File: config.mk
export PLATFORM = ihp-sg13g2
export DESIGN_NAME = alu_word_seq
export DESIGN_NICKNAME = d
export VERILOG_FILES = /design/src/rtl/alu_word_seq_pkg.sv /design/src/rtl/alu_word_seq.sv
export SDC_FILE = /design/constraint.sdc
export NUM_CORES = 1
export LEC_CHECK = 0
export BUFFER_PORTS_ARGS = -buffer_cell sg13g2_buf_2
export CELL_PAD_IN_SITES_DETAIL_PLACEMENT = 0
export CELL_PAD_IN_SITES_GLOBAL_PLACEMENT = 1
export CORE_AREA = 22 22 156 159
export DETAILED_ROUTE_END_ITERATION = 8
export DIE_AREA = 0 0 178 181
export PLACE_DENSITY_LB_ADDON = 0.1
export SYNTH_ARGS = -nofsm -noshare
export SYNTH_HDL_FRONTEND = slang
export SYNTH_SLANG_ARGS = --single-unit
File: constraint.sdc
create_clock -name clk -period 2.3 [get_ports clk]
set_input_delay 0.345 -clock clk [delete_from_list [all_inputs] [get_ports clk]]
set_output_delay 0.345 -clock clk [all_outputs]
set_load 0.02 [all_outputs]
File: src/rtl/alu_word_seq_pkg.sv
// Shared definitions for the byte-serial word sequencer: ALU op codes,
// carry-variant op mapping and the sequencer FSM state encoding.
package alu_word_seq_pkg;

    // ALU op codes, identical to the encoding the 8-bit ALU decodes
    localparam logic [3:0] OP_PASS = 4'h0;
    localparam logic [3:0] OP_OR   = 4'h1;
    localparam logic [3:0] OP_AND  = 4'h2;
    localparam logic [3:0] OP_XOR  = 4'h3;
    localparam logic [3:0] OP_ADD  = 4'h4;
    localparam logic [3:0] OP_ADC  = 4'h5;
    localparam logic [3:0] OP_SUB  = 4'h6;
    localparam logic [3:0] OP_SBC  = 4'h7;
    localparam logic [3:0] OP_SHL  = 4'h8;
    localparam logic [3:0] OP_RCL  = 4'h9;
    localparam logic [3:0] OP_SLO  = 4'ha;
    localparam logic [3:0] OP_ROL  = 4'hb;
    localparam logic [3:0] OP_SHR  = 4'hc;
    localparam logic [3:0] OP_RCR  = 4'hd;
    localparam logic [3:0] OP_ROR  = 4'he;
    localparam logic [3:0] OP_SRA  = 4'hf;

    typedef enum logic [1:0] {
        ST_IDLE = 2'd0,
        ST_RUN  = 2'd1,
        ST_DONE = 2'd2
    } seq_state_e;

    // Logic ops have no inter-byte carry, every byte sees the word op unchanged
    function automatic logic is_logic_op(input logic [3:0] op);
        logic res;
        case (op)
            OP_PASS, OP_OR, OP_AND, OP_XOR: res = 1'b1;
            default:                        res = 1'b0;
        endcase
        return res;
    endfunction

    // Right shifts must start at the top byte so the carry moves downwards
    function automatic logic is_msb_first(input logic [3:0] op);
        return (op[3:2] == 2'b11);
    endfunction

    // Op sent for the first byte; rotates become rotate-through-carry with a seeded cin
    function automatic logic [3:0] first_op(input logic [3:0] op);
        logic [3:0] res;
        case (op)
            OP_SLO, OP_ROL: res = OP_RCL;
            OP_ROR, OP_SRA: res = OP_RCR;
            default:        res = op;
        endcase
        return res;
    endfunction

    // Op sent for every byte after the first: the carry-consuming variant
    function automatic logic [3:0] carry_op(input logic [3:0] op);
        logic [3:0] res;
        case (op)
            OP_ADD, OP_ADC:                 res = OP_ADC;
            OP_SUB, OP_SBC:                 res = OP_SBC;
            OP_SHL, OP_RCL, OP_SLO, OP_ROL: res = OP_RCL;
            OP_SHR, OP_RCR, OP_ROR, OP_SRA: res = OP_RCR;
            default:                        res = op;
        endcase
        return res;
    endfunction

    // Carry seed for the first byte: the word cin, or the bit that wraps/extends
    function automatic logic first_cin(input logic [3:0] op, input logic cin,
                                       input logic lsb, input logic msb);
        logic res;
        case (op)
            OP_ADC, OP_SBC, OP_RCL, OP_RCR: res = cin;
            OP_SLO, OP_ROR:                 res = lsb;
            OP_ROL, OP_SRA:                 res = msb;
            OP_ADD, OP_SUB, OP_SHL, OP_SHR: res = 1'b0;
            default:                        res = cin;
        endcase
        return res;
    endfunction

endpackage

File: src/rtl/alu_word_seq.sv
// Byte-serial word sequencer: runs one ALU op over a BYTES-wide word by
// feeding the external 8-bit ALU one byte per cycle and chaining the carry.
// Optional macro ALU_WORD_SEQ_ZFLAG_EN adds a resp_zero output flag.
module alu_word_seq
    import alu_word_seq_pkg::*;
#(
    parameter int BYTES = 2
) (
    input  logic               clk,
    input  logic               rst,
    input  logic               req_valid,
    output logic               req_ready,
    input  logic [3:0]         req_op,
    input  logic [8*BYTES-1:0] req_a,
    input  logic [8*BYTES-1:0] req_b,
    input  logic               req_cin,
    input  logic               req_xy,
    output logic [7:0]         alu_a,
    output logic [7:0]         alu_b,
    output logic [3:0]         alu_op,
    output logic               alu_cin,
    output logic               alu_xy,
    input  logic [7:0]         alu_q,
    input  logic               alu_cout,
    output logic               resp_valid,
    input  logic               resp_ready,
    output logic [8*BYTES-1:0] resp_q,
`ifdef ALU_WORD_SEQ_ZFLAG_EN
    output logic               resp_zero,
`endif
    output logic               resp_cout
);

    localparam int W  = 8 * BYTES;
    localparam int CW = (BYTES > 1) ? $clog2(BYTES) : 1;

    seq_state_e     state_q, state_d;
    logic [W-1:0]   a_q, b_q;
    logic [3:0]     op_q;
    logic           cin_q, xy_q;
    logic [CW-1:0]  cnt_q;
    logic           carry_q;
    logic [W-1:0]   result_q;
    logic           cout_q;

    logic           accept;
    logic           last_byte;
    logic [CW-1:0]  lane;
    logic [7:0]     byte_a, byte_b;

    assign accept     = req_valid && (state_q == ST_IDLE);
    assign last_byte  = (cnt_q == CW'(BYTES - 1));
    assign req_ready  = (state_q == ST_IDLE);
    assign resp_valid = (state_q == ST_DONE);
    assign resp_q     = result_q;
    assign resp_cout  = cout_q;

`ifdef ALU_WORD_SEQ_ZFLAG_EN
    assign resp_zero  = (state_q == ST_DONE) && (result_q == '0);
`endif

    // FSM next state: accept in IDLE, one RUN cycle per byte, hold result until consumed
    always_comb begin
        state_d = state_q;
        unique case (state_q)
            ST_IDLE: if (req_valid)  state_d = ST_RUN;
            ST_RUN:  if (last_byte)  state_d = ST_DONE;
            ST_DONE: if (resp_ready) state_d = ST_IDLE;
            default:                 state_d = ST_IDLE;
        endcase
    end

    // Byte-lane select and per-byte ALU drive; all ALU inputs are quiet outside RUN
    always_comb begin
        lane   = is_msb_first(op_q) ? (CW'(BYTES - 1) - cnt_q) : cnt_q;
        byte_a = '0;
        byte_b = '0;
        for (int i = 0; i < BYTES; i++) begin
            if (lane == CW'(i)) begin
                byte_a = a_q[i*8 +: 8];
                byte_b = b_q[i*8 +: 8];
            end
        end
        alu_a   = '0;
        alu_b   = '0;
        alu_op  = '0;
        alu_cin = 1'b0;
        alu_xy  = 1'b0;
        if (state_q == ST_RUN) begin
            alu_a  = byte_a;
            alu_b  = byte_b;
            alu_xy = xy_q;
            if (is_logic_op(op_q)) begin
                alu_op  = op_q;
                alu_cin = cin_q;
            end else if (cnt_q == '0) begin
                alu_op  = first_op(op_q);
                alu_cin = first_cin(op_q, cin_q, a_q[0], a_q[W-1]);
            end else begin
                alu_op  = carry_op(op_q);
                alu_cin = carry_q;
            end
        end
    end

    // State register, request latch and per-byte capture of the ALU result and carry
    always_ff @(posedge clk) begin
        if (rst) begin
            state_q  <= ST_IDLE;
            a_q      <= '0;
            b_q      <= '0;
            op_q     <= '0;
            cin_q    <= 1'b0;
            xy_q     <= 1'b0;
            cnt_q    <= '0;
            carry_q  <= 1'b0;
            result_q <= '0;
            cout_q   <= 1'b0;
        end else begin
            state_q <= state_d;
            if (accept) begin
                a_q   <= req_a;
                b_q   <= req_b;
                op_q  <= req_op;
                cin_q <= req_cin;
                xy_q  <= req_xy;
                cnt_q <= '0;
            end
            if (state_q == ST_RUN) begin
                for (int i = 0; i < BYTES; i++) begin
                    if (lane == CW'(i)) begin
                        result_q[i*8 +: 8] <= alu_q;
                    end
                end
                carry_q <= alu_cout;
                cout_q  <= alu_cout;
                cnt_q   <= cnt_q + CW'(1);
            end
        end
    end

endmodule

* After elaboration in Yosys (flattened, before gate mapping)
Cells that the tools add are included.
** Word-level totals
- Flip-flop bits (word level) :: 58
- Word-level logic and storage cells :: 74
** Cells by class
- Add/subtract/negate cells :: 2
- Equality and inequality tests :: 21
- Multiplexer cells :: 23
- Bitwise gates (word level) :: 1
- Reduce and logical (&&, ||, !) cells :: 17
** Operator list (number)
- $eq 4x4->1 const B :: 8
- $mux 8 :: 4
- $eq 4x3->1 const B :: 4
- $pmux 4 s4 :: 1
- $reduce_or 4->1 :: 4
- $mux 4 :: 3
- $reduce_or 2->1 :: 6
- $mux 1 :: 9
- $eq 4x2->1 const B :: 2
- $pmux 4 s2 :: 1
- $mux 2 :: 3
- $pmux 2 s3 :: 1
- $eq 2x2->1 const B :: 2
- $eq 4x1->1 const B :: 1
- $logic_not 4->1 :: 1
- $ne 2x2->1 const B :: 2
- $reduce_and 2->1 :: 2
- $pmux 1 s3 :: 1
- $reduce_and 3->1 :: 1
- $eq 2x1->1 const B :: 1
- $logic_not 2->1 :: 1
- $ne 2x1->1 const B :: 1
- $reduce_bool 2->1 :: 1
- $add 1x1->1 const B :: 1
- 3 further kinds :: 3

* Longest topological paths before layout
Gate-level depths: netlist of run 1.
- Word-level depth :: 6
- Mapped depth :: 7

* Worst setup path before layout of run 1
No wires, ideal clock.
- Kind :: register to output
- Start :: register op_q[3]
- End :: output port alu_a[0]
- Arrival time :: 0.937 ns
- Setup slack :: 1.018 ns
- Stages on the path, launching flop included :: 7
- Buffers on the path :: 2
- Cells stage by stage :: dfrbpq_1 -> nand2_2 -> xor2_1 -> nand2b_1 -> buf_8 -> buf_8 -> o21ai_1
** Between the ends
- Word-level cells in the longest chain between the ends :: 4
** Ends and longest elaborated chain
- start: declaration :: line alu_word_seq.sv:39 : logic [3:0] op_q;
- start signal: assignment :: line alu_word_seq.sv:124 : op_q <= req_op;
- $eq 2x2->1 :: line alu_word_seq_pkg.sv:41 : return (op[3:2] == 2'b11);
- $mux 1 :: line alu_word_seq.sv:75 : lane = is_msb_first(op_q) ? (CW'(BYTES - 1) - cnt_q) : cnt_q;
- $mux 8 :: line alu_word_seq.sv:79 : if (lane == CW'(i)) begin
- $mux 8 :: line alu_word_seq.sv:89 : if (state_q == ST_RUN) begin
- end: declaration :: line alu_word_seq.sv:18 : output logic [7:0] alu_a,
No other way between the ends.

* Final worst setup path of run 1
- Start :: register state_q[0]
- End :: output port alu_b[4]
** Between the ends
- Word-level cells in the longest chain between the ends :: 2
** Ends and longest elaborated chain
- start: declaration :: line alu_word_seq.sv:37 : seq_state_e state_q, state_d;
- start signal: assignment :: line alu_word_seq.sv:120 : state_q <= state_d;
- $eq 2x1->1 :: line alu_word_seq.sv:89
- $mux 8 :: line alu_word_seq.sv:89
- end: declaration :: line alu_word_seq.sv:19 : output logic [7:0] alu_b,
No other way between the ends.

==> flow_results.org, run 1 <==
** Run status
- The flow ran to the end, but the final reports show violations.
- The final reports fail on max-fanout violations.

** Die
- The floorplan has 36 rows.
- During I/O placement, the number of pins put on the boundary was 92.
- From left edge to right edge, the die measures 178 um.
- Core area :: 18220 sq um
- Overall die height :: 181 um
- Across the placement rows, the number of tap cells is 0.
- The floorplan step defined a die boundary enclosing 32220 sq um.
- For this configuration, the core starts out at a cell density of 0.2874.

** Route
- Routed WL :: 12270 um
- The routed design uses 95 um of Metal4 wire.
- The detail route stage leaves a number of antenna-violating nets equal to 0.
- Violation count after the first detailed-route iteration :: 45
- In the routed layout, each cell is associated on average with a via count of 4.966.
- Summed over all nets, wire length on Metal3 after detailed routing comes to 5986 um.
- Final routed DRC violation total :: 0
- Mean routed wirelength per cell :: 24.59 um
- First-pass iteration count of the detailed router :: 4
- Number of vias after detailed routing :: 2478
- Routed length on Metal2 :: 6188 um

** Logic synthesis
- Synthesized netlist cell count :: 323
- Portion of netlist area occupied by mux cells :: 0.05889
- Largest family of logic cells by synthesized area :: simple AND/OR/NAND/NOR gates
- Fraction of synthesized cell area taken by the top area cell type :: 0.5424
- Top_reg_cell synth :: sg13g2_dfrbpq_1
- Synth top area cells :: sg13g2_dfrbpq_1 (54%), sg13g2_nand2_1 (11%), sg13g2_a21oi_1 (7.3%)
- The netlist uses 25 different library cells.
- Post-synthesis sequential area ratio :: 0.5424
- Top post-synthesis cells by count :: sg13g2_nand2_1 (81), sg13g2_dfrbpq_1 (58), sg13g2_a21oi_1 (42)
- For this run, the number of Yosys warnings is 1.
- Flops & latches, synth :: 58
- Count leader, synth :: sg13g2_nand2_1
- Biggest area consumer among synthesized cells :: sg13g2_dfrbpq_1
- Of the total synthesized cell area, the portion taken by XOR and XNOR cells is 0.005542.
- Area of the mapped netlist :: 5238 sq um
- Of the total synthesized cell area, the portion taken by AND, OR, NAND and NOR gates is 0.2172.
- Mapped Avg Cell Area :: 16.22 sq um
- The area fraction in compound gates after synthesis came to 0.1060.

** Worst hold path
- Along the worst hold path, the cell count comes to 3.
- Worst hold path class :: input port to flip-flop
- The startpoint identified for the worst hold timing path is alu_cout.
- Endpoint, Worst Hold :: resp_cout

** Timing
- Adding up every negative setup slack in the final design gives 0 ns.
- For this run, the top clock speed supported by timing is 567.3 MHz.
- The total count of hold-check failures in the final report is 0.
- Setup Skew :: 0.001603 ns
- Of the available clock period, the critical path in the final layout requires 0.7665.
- Setup repair after global routing missed its margin :: false
- Max-fanout violation count :: 1
- The number of max-slew violations in the final report is 0.
- Transition time at the pin with the least slew margin :: 0.2666 ns
- Measured against its own limit, the worst slew margin works out to 0.8937.
- Period minus WS final :: 1.763 ns
- The tightest hold path in the finished design has a slack of 0.1860 ns.
- Count of final setup violators :: 0

** Clock network
- The later pin in the worst-skew pair is clocked with a latency of 0.33 ns.
- The tree is rooted in a sg13g2_buf_4.
- The tree built by TritonCTS fans out to 58 sinks.
- Hold Buf Count CTS :: 0
- CTS H-tree depth :: 4
- Once the clock tree was built, the setup fixing pass inserted 0 buffers.
- Clock tree from TritonCTS :: built
- After clock tree synthesis, the clock-pin slew on the worst setup and hold paths is 0.03 ns.
- The clock passes through at most 2 buffers.
- The number of gates resized after CTS was 0.
- In this run, CTS created clock tree buffers numbering 17.

** Job
- Across the run, the number of max-cap violations was 0.

** Worst setup path
- CP Launch Type :: flip-flop
- Critical Path End Type :: output port
- Crit Reg-Reg Startpoint :: cnt_q
- Class of the most critical setup path :: flip-flop to output port
- Arrival time of the worst setup path :: 1.42 ns
- Of all nets on the critical path, the largest fanout is 8.
- The endpoint identified for the worst register-to-register timing path is resp_q[14].
- Worst-case reg-to-reg path depth :: 5
- Across all register-to-register paths, the minimum setup slack is 0.85 ns.
- At the worst endpoint, the required time is 1.96 ns.

** Layout
- Share of layout cells above drive strength 1 :: 0.2184
- The layout has 1225 filler cells.
- The repair_antennas step left the layout with diodes totalling 0.
- From synthesis to final layout, the design area changed by 30.86%.
- The count of cells in the finished layout, fillers not included, comes to 499.
- Number of nets at the end of the flow :: 546
- Post-layout instance area :: 6855 sq um

** Pwr
- The internal portion of the total power is 2.065 mW.
- Switching pwr :: 463.3 uW
- Combinational share of power :: 0.091
- The share of total power dissipated in sequential elements is 0.577.
- PD cells :: 368.9 nW/um^2
- Of the total power, the share spent switching nets is 0.1832.
- Total leakage power :: 733.1 nW
- IR drop worst, VDD :: 2.564 mV
- The share of total power dissipated in the clock network is 0.332.

** Placed design
- After detailed placement, the design holds a cell count of 476.
- Half-perimeter wire length of the detailed placement result :: 9785 um
- At the end of routability-driven placement, the weighted congestion stood at 0.5264.
- The placed instances occupy a cell area of 6430 sq um.
- Quantity of I/O buffers inserted on ports :: 91

** Global routing
- The number of global-route vias before repair is 2822.
- Overflow after GRT :: 0
- Pin count of the biggest net entering global routing :: 17
- Initial antenna violation count :: 0
- Across every metal layer, demand over resource in global routing totals 0.05299.
- The first global-routing pass estimated 18620 um of wire.
power groups by stage:
stage	registers, mW	clock network, mW	logic [mW]
global route	1.46	0.909	0.261
floorplan	1.48	0	0.140
finish	1.46	0.839	0.230
CTS	1.46	0.871	0.235
global placement	1.47	0	0.234
detailed placement	1.47	0	0.234
sequential cells by signal (all words and copies together), names as in the netlist, 2 cells and up:
name and flops:
state_q 2, op_q 4, b_q 16, resp_q 16
a_q 16
worst max-delay path, stage by stage, from the launching register on:
cell,delay [ns]
sg13g2_dfrbpq_1,0.22
sg13g2_nor2b_1,0.26
sg13g2_nand2b_1,0.14
sg13g2_buf_1,0.19
sg13g2_o21ai_1,0.15
sg13g2_buf_2,0.14
worst max path at each step:
| stage | from | cells after the start | endpoint |
|---|---|---|---|
| floorplan | op_q[3] | 6 | alu_a[0] |
| global placement | cnt_q | 5 | resp_q[12] |
| detailed placement | cnt_q | 5 | resp_q[15] |
| CTS | cnt_q | 5 | alu_b[7] |
| global route | cnt_q | 5 | alu_b[7] |
| finish | state_q[0] | 5 | alu_b[4] |
area by class of cell:
cell class / count / area [sq um] / area share
flip-flops and latches: 58 / 2841 / 0.4145
multi-input cells: 221 / 2030 / 0.2962
repair buffers: 119 / 1029 / 0.1501
tie cells: 58 / 420.9 / 0.06141
clock buffers: 17 / 391.9 / 0.05717
inverters: 20 / 108.9 / 0.01588
clock inverters: 6 / 32.66 / 0.004764
cell families after synthesis:
kind of cell,after synthesis
XOR/XNOR,2
multiplexers,17
flip-flops,58
AND/OR/NAND/NOR,141
buffers and inverters,43
AO/OA/AOI/OAI,61
other,1
per-stage QoR:
step	util	total power [mW]	setup slack [ns]
CTS	0.3761	2.567	0.4996
global placement	0.3528	1.707	0.8550
global route	0.3761	2.633	0.4032
detailed placement	0.3528	1.708	0.8047
floorplan	-	1.616	1.018
finish	0.3761	2.529	0.5372
routing by layer:
layer | GRT usage | part of all wire | up-vias
Metal1 | - | - | 1385
Metal2 | 0.1200 | 0.50 | 1075
Metal3 | 0.09422 | 0.49 | 18
Metal4 | 0 | 0.0077 | 0
Metal5 | 0 | 0 | -
cell usage in the layout, fill, tap and decap left out, drive strengths merged:
master,synthesis,layout
or4,1,1
xor2,1,1
o21ai,18,18
nor2b,26,26
inv,20,26
nor3,3,3
a21oi,42,42
buf,23,136
nor2,3,3
dfrbpq,58,58
nand2b,2,2
or2,1,1
nand2,82,82
a22oi,1,1
tiehi,1,58
xnor2,1,1
mux2,17,17
and3,1,1
nand3,16,16
and2,6,6
Power figures use the tool's default switching activity.
==> run 2, diff against run 1 <==
--- a/config.mk
+++ b/config.mk
@@ -5,12 +5,13 @@
 export SDC_FILE = /design/constraint.sdc
 export NUM_CORES = 1
 export LEC_CHECK = 0
+export ABC_AREA = 1
 export BUFFER_PORTS_ARGS = -buffer_cell sg13g2_buf_2
 export CELL_PAD_IN_SITES_DETAIL_PLACEMENT = 0
 export CELL_PAD_IN_SITES_GLOBAL_PLACEMENT = 1
-export CORE_AREA = 22 22 156 159
+export CORE_AREA = 22 22 153 156
 export DETAILED_ROUTE_END_ITERATION = 8
-export DIE_AREA = 0 0 178 181
+export DIE_AREA = 0 0 175 178
 export PLACE_DENSITY_LB_ADDON = 0.1
 export SYNTH_ARGS = -nofsm -noshare
 export SYNTH_HDL_FRONTEND = slang
==> constraint.sdc (replaced) <==
create_clock -name clk -period 1.5 [get_ports clk]
set_input_delay 0.225 -clock clk [delete_from_list [all_inputs] [get_ports clk]]
set_output_delay 0.225 -clock clk [all_outputs]
set_load 0.02 [all_outputs]
==> flow_results.org, run 2 <==
** Run status
- Outcome :: complete, but fails checks
- Violations in the final reports :: max-fanout violations, negative setup slack

** Logic synthesis
- Fraction of synthesized cell area taken by the top area cell type :: 0.5633
- Summed over all instances, the cell type with the most area after synthesis is sg13g2_dfrbpq_1.
- Sorting the synthesized cells by area gives the leading types as sg13g2_dfrbpq_1 (56%), sg13g2_o21ai_1 (10%), sg13g2_a21oi_1 (7.9%).
- Top_reg_cell synth :: sg13g2_dfrbpq_1
- Synthesized netlist cell count :: 319
- Flops & latches, synth :: 58
- Counting instances in the post-synthesis netlist gives the leading cell types as sg13g2_dfrbpq_1 (58), sg13g2_o21ai_1 (56), sg13g2_a21oi_1 (44).
- Summing every instance area after synthesis gives 5044 sq um.
- Averaged over all synthesized cells, the footprint is 15.81 sq um.
- Post-synthesis sequential area ratio :: 0.5633
- Synth warnings :: 1
- The netlist uses 21 different library cells.
- Count leader, synth :: sg13g2_dfrbpq_1

** Route
- Final routed DRC violation total :: 0
- After detailed routing, the Metal4 layer carries 140 um of wire.
- After detailed routing, the Metal3 layer carries 5544 um of wire.
- First-pass iteration count of the detailed router :: 4
- The routed layout has 2581 vias.
- Top layer reached by signal wires :: Metal4
- Routed length on Metal2 :: 6710 um
- Antenna-violating nets left :: 0
- Violation count after the first detailed-route iteration :: 73
- Dividing the detail-routed wire length by the instance count gives 23.17 um.
- Mean number of vias per cell :: 4.824
- Routed WL :: 12400 um

** Worst setup path
- Cell breakdown of the critical path :: buf_1 > buf_1 > buf_1 > buf_1 > buf_1 > buf_1 > buf_1 > buf_1 > buf_1 > buf_1 > buf_1 > buf_1 > buf_1 > buf_1 > buf_1 > nand2_2 > a21oi_2
- In this run the worst path has a maximum fanout of 4.
- Class of the most critical setup path :: flip-flop to flip-flop
- Crit-path slowest cell :: sg13g2_dfrbpq_2
- Arrival time of the worst setup path :: 1.71 ns
- Startpoint of the worst setup timing path :: cnt_q
- Delay of the slowest cell on the worst path :: 0.20 ns
- Required time at the worst-slack endpoint :: 1.71 ns
- Crit Reg-Reg Startpoint :: cnt_q
- Critical Path End Type :: flip-flop
- STA classifies the critical path startpoint as a flip-flop.
- Cell repeated most along the worst path :: sg13g2_buf_1

** Clock network
- Clock net sink count :: 58
- Worst-skew pair later-pin latency :: 0.33 ns
- TritonCTS built the clock tree.
- TritonCTS Buffers :: 17
- The root buffer cell chosen for the clock tree is sg13g2_buf_4.
- Buffer levels on the longest clock path :: 2
- After clock tree synthesis, the clock-pin slew on the worst setup and hold paths is 0.03 ns.
- The H-tree was split into 4 levels.

** Timing
- Achievable clock frequency :: 665.6 MHz
- Period minus WS final :: 1.502 ns
- Max transition margin :: 0.9092
- Setup Skew :: 0.004874 ns
- In the finished design, the share of the clock period the worst path needs comes to 1.002.
- The total count of hold-check failures in the final report came to 0.
- The number of max-slew violations in the final report was 0.
- Setup violations remaining at the end of the flow were counted as 1.
- Final setup margin :: -0.002378 ns
- For the pin with the worst max-slew slack, the measured transition is 0.2278 ns.
- Final worst hold slack :: 0.06732 ns
- Setup repair after global routing could not meet its margin everywhere.
- The max-fanout violation count is 1.
- Final-layout setup total negative slack :: -0.002378 ns

** Global routing
- Overflow after GRT :: 0
- Wire length of the first global-routing pass :: 18190 um
- The number of global-route vias before repair is 2711.
- GRT Resource Usage Total :: 0.05493
- Pin count of the biggest net entering global routing :: 17
- Initial antenna violation count :: 0

** Die
- Initial cell density of the core :: 0.2920
- Row count :: 35
- Top Ports :: 92
- The floorplan step defined a core boundary enclosing 17270 sq um.
- Die width :: 175 um
- Die area :: 31150 sq um
- Tap cell count :: 0
- Overall die height :: 178 um

** Placed design
- In this run the tool buffered the top-level ports with 91 buffer cells.
- Half-perimeter wire length of the detailed placement result :: 9739 um
- Routability-driven placement finished with a final weighted congestion of 0.5251.

** Layout
- Filler cells :: 1140
- The number of antenna diodes in the final layout is 0.
- Layout-stage area growth over the synthesis result :: 40.68%
- In the layout the commonest cells are sg13g2_buf_2 (96), sg13g2_tiehi (58), sg13g2_o21ai_1 (56), sg13g2_dfrbpq_1 (56), sg13g2_buf_1 (56).
- Leaving out fill and tap cells, the most frequent cell in the layout is sg13g2_buf_2.
- For this run, the post-layout net count is 582.
- Summing all multi-input logic gate instances after layout gives 1744 sq um.
- In the final layout, the share of cells above drive strength 1 is 0.2822.
- In the final layout, flip-flops and latches occupy 2845 sq um.

** Pwr
- VDD sags by at most 3.704 mV.
- PD cells :: 566.4 nW/um^2
- Total leakage power :: 662.9 nW

** Worst hold path
- Hold Path Origin :: alu_cout
- The worst hold path belongs to the class input port to flip-flop.

** Job
- Max-cap violations in this run came to 0.
## run 2: area by class of cell
type | instances | area share
repair buffers | 156 | 0.1951
flip-flops and latches | 58 | 0.4009
clock inverters | 6 | 0.004602
tie cells | 58 | 0.05932
clock buffers | 17 | 0.05523
multi-input cells | 194 | 0.2457
inverters | 46 | 0.03912
## run 2: critical path, delay by kind of cell, from the launching register on
kind	cells	cell delay [ns]
AND/OR/NAND/NOR	1	0.06
buffers and inverters	15	1.03
flip-flops	1	0.20
AO/OA/AOI/OAI	1	0.07
## run 2: repair_timing
action | 4_1_cts | 5_1_grt
setup endpoints to repair | 16 | 21
gates resized for setup | 8 | 22
setup buffers | 7 | 24
endpoints found under the hold margin | 0 | 0
pin swaps | 2 | 5
hold buffers | 0 | 0
## run 2: per-layer routing
layer	vias to the layer above	global-route usage
Metal1	1449	-
Metal2	1100	0.1345
Metal3	32	0.09061
Metal4	0	0
Metal5	-	0
## run 2: final timing paths
check / slack (ns) / cells after the start / endpoint
max reg2reg: -0.002 / 17 / state_q[1]
min reg2reg: 0.29 / 2 / a_q[9]
max: -0.002 / 17 / state_q[1]
min: 0.07 / 3 / resp_cout
## run 2: cell families after synthesis
logic type	after synthesis	synth area share
AO/OA/AOI/OAI	100	0.1799
flip-flops	58	0.5633
buffers and inverters	66	0.1011
other	1	0.001439
AND/OR/NAND/NOR	94	0.1543
## run 2: report_power, final
| part | internal, mW | total, mW | switching (mW) |
|---|---|---|---|
| sequential | 2.25 | 2.29 | 0.0402 |
| combinational | 0.178 | 0.451 | 0.273 |
| clock | 0.814 | 1.28 | 0.462 |
| total | 3.24 | 4.02 | 0.775 |
## run 2: per-stage QoR
stage / instances / utilization / instance area [sq um] / worst slack [ns] / total power, mW
3_5_place_dp: 482 / 0.3649 / 6303 / 0.1619 / 2.722
4_1_cts: 512 / 0.3947 / 6819 / 0.003951 / 4.033
2_1_floorplan: 376 / - / 5458 / 0.4371 / 2.555
5_1_grt: 535 / 0.4108 / 7096 / -0.09461 / 4.193
6_report: 535 / 0.4108 / 7096 / -0.002378 / 4.019
3_3_place_gp: 482 / 0.3649 / 6303 / 0.1929 / 2.723
==> run 3, diff against run 2 <==
--- a/config.mk
+++ b/config.mk
@@ -13,6 +13,8 @@
 export DETAILED_ROUTE_END_ITERATION = 8
 export DIE_AREA = 0 0 175 178
 export PLACE_DENSITY_LB_ADDON = 0.1
+export REMOVE_ABC_BUFFERS = 1
+export SETUP_SLACK_MARGIN = 0.05
 export SYNTH_ARGS = -nofsm -noshare
 export SYNTH_HDL_FRONTEND = slang
 export SYNTH_SLANG_ARGS = --single-unit
==> flow_results.org, run 3 (synthesized netlist as in run 2, its figures left out) <==
** Layout
- Post-layout instance area :: 6989 sq um
- Final core utilization :: 0.4046
- FF/Latch Area :: 2845 sq um
- Most common library cell in the layout ignoring fill and taps :: sg13g2_buf_2
- The library cells used most frequently in the layout, excluding fill and tap cells, are sg13g2_buf_2 (97), sg13g2_tiehi (58), sg13g2_o21ai_1 (56), sg13g2_dfrbpq_1 (56), sg13g2_inv_1 (45).
- Of the cells placed in the final design, the portion with a size suffix greater than 1 is 0.3008.
- Filler cells :: 1150
- 0 antenna diodes ended up in the layout.
- Post-layout instance count excluding filler cells :: 512
- Relative to the synthesized area, the layout overhead comes to 38.56%.
- Number of nets at the end of the flow :: 559
- Total area of multi-input combinational cells :: 1733 sq um

** Timing
- Of the available clock period, the critical path in the final layout requires 0.9670.
- For the pin with the worst max-slew slack, the measured transition is 0.2210 ns.
- Setup repair after global routing could not meet its margin everywhere.
- Measured against its own limit, the worst slew margin works out to 0.9118.
- Max-slew violation total from the final report :: 0
- Max-fanout violation count :: 1
- Count of final setup violators :: 0
- For the finished layout, the period the worst path requires is 1.451 ns.
- Timing would allow up to 689.4 MHz.
- Setup Skew :: 0.003739 ns
- Final-layout setup total negative slack :: 0 ns
- Fin. Hold Viols :: 0
- The tightest hold path in the finished design has a slack of 0.06180 ns.

** Pwr
- Total leakage power :: 670.4 nW
- Switching pwr :: 763.7 uW
- Of the total power, registers draw 0.572.
- IR analysis of the VDD net gives a maximum drop of 7.397 mV.
- Power spread over the standard cell area amounts to 573.0 nW/um^2.
- Combinational share of power :: 0.109
- The share of total power dissipated in the clock network is 0.319.
- Fraction of power spent switching nets :: 0.1907
- Internal power summed over all cells :: 3.240 mW

** Worst setup path
- Following the worst setup path forward leads to its endpoint at alu_b[1].
- Startpoint of the worst setup timing path :: op_q[3]
- The worst register-to-register path has a setup slack of 0.29 ns.
- Critical Path End Type :: output port
- Required time at the worst-slack endpoint :: 1.27 ns
- Of all nets on the critical path, the largest fanout is 7.
- CP Launch Type :: flip-flop
- Crit Reg-Reg Startpoint :: op_q[3]
- Endpoint of the worst-slack reg-to-reg timing path :: resp_q[4]
- Worst-case reg-to-reg path depth :: 9
- At the worst endpoint, the arrival time is 1.23 ns.
- Class of the most critical setup path :: flip-flop to output port

** Worst hold path
- Worst hold path class :: input port to flip-flop

** Placed design
- Detailed placement ended at an HPWL of 9212 um.
- The congestion estimate from routability-driven global placement came to 0.5212.
- The count of buffers added on input and output ports is 91.
- Placed instance area :: 6301 sq um
- In this run, placement finished with an instance count of 480.

** Die
- Overall die height :: 178 um
- The design received a total of 0 well taps at floorplan.
- Die area :: 31150 sq um
- Row count :: 35
- The floorplan step defined a core boundary enclosing 17270 sq um.
- Initial cell density of the core :: 0.2920
- Die width :: 175 um
- For this design the top-level I/O count stands at 92.

** Clock network
- Clock net sink count :: 58
- The H-tree was split into 4 levels.
- The tree is rooted in a sg13g2_buf_4.
- TritonCTS Buffers :: 17
- The clock reaches the later pin of the worst-skew pair after 0.33 ns.
- Clock slew at the register clock pins of the worst setup and hold paths :: 0.03 ns
- Clock tree from TritonCTS :: built
- Buffer levels on the longest clock path :: 2

** Route
- Mean number of vias per cell :: 4.805
- Number of vias after detailed routing :: 2460
- After detailed routing, the number of remaining DRC violations is 0.
- For this run, the detailed router's first-pass iteration total came to 4.
- After the first detailed-routing iteration, the DRC count stood at 70.
- Summed over all layers, the routed wires come to 11460 um.
- Antenna-violating nets left :: 0
- Mean routed wirelength per cell :: 22.38 um

** Global routing
- Global routing finished with a remaining overflow of 0.
- Entering global routing, the biggest net connects 17 pins.
- Vias in the first global route :: 2717
- In the global route stage, overall resource usage came out at 0.05196.
- Wire length of the first global-routing pass :: 17690 um
- The number of antenna violations at the first check in global routing came to 0.

** Job
- The tool flagged a number of max-cap violations equal to 0.

** Run status
- The final reports fail on max-fanout violations.
- Outcome :: complete, but fails checks
-- run 3: how the worst min path moves through the flow --
stage	start	end	slack, ns	cells past startpoint
global route	alu_cout	resp_cout	0.04	3
global placement	b_q[9]	b_q[9]	0.28	2
detailed placement	a_q[9]	a_q[9]	0.28	2
finish	alu_cout	resp_cout	0.06	3
floorplan	a_q[10]	a_q[10]	0.27	2
CTS	alu_cout	resp_cout	0.05	3
-- run 3: metrics by stage --
step | setup slack [ns] | total power, mW
after floorplan | -0.4616 | 2.524
after global placement | 0.1694 | 2.719
after detailed placement | 0.1147 | 2.720
after CTS | 0.03641 | 4.038
after global routing | -0.07197 | 4.180
final | 0.04949 | 4.005
-- run 3: per-layer routing --
layer	up-vias	routed length, um	GRT usage
Metal5	-	0	0
Metal4	0	68	0
Metal1	1407	-	-
Metal3	14	5118	0.08417
Metal2	1039	6273	0.1293
-- run 3: power groups by stage --
| stage | combinational, mW | sequential, mW | clock, mW |
|---|---|---|---|
| 2_1_floorplan | 0.204 | 2.32 | 0 |
| 3_3_place_gp | 0.411 | 2.31 | 0 |
| 3_5_place_dp | 0.411 | 2.31 | 0 |
| 4_1_cts | 0.437 | 2.29 | 1.31 |
| 5_1_grt | 0.495 | 2.30 | 1.38 |
| 6_report | 0.436 | 2.29 | 1.28 |
-- run 3: layout make-up --
| cell class | count | area share |
|---|---|---|
| multi-input cells | 194 | 0.2479 |
| repair buffers | 133 | 0.1843 |
| clock inverters | 6 | 0.004673 |
| inverters | 46 | 0.03972 |
| clock buffers | 17 | 0.05607 |
| tie cells | 58 | 0.06023 |
| flip-flops and latches | 58 | 0.4071 |
-- run 3: worst max-delay path, cell delays in order (launching register included) --
cell	delay (ns)
sg13g2_dfrbpq_2	0.21
sg13g2_inv_4	0.03
sg13g2_o21ai_1	0.12
sg13g2_nand3_1	0.10
sg13g2_buf_4	0.11
sg13g2_inv_8	0.05
sg13g2_buf_8	0.08
sg13g2_nand2_1	0.05
sg13g2_o21ai_1	0.04
sg13g2_buf_2	0.12
-- run 3: timing repair --
action	CTS	global route
endpoints found under the setup margin	16	20
resized for setup	17	17
hold buffers	0	0
setup buffers	9	0
pin swaps	3	2
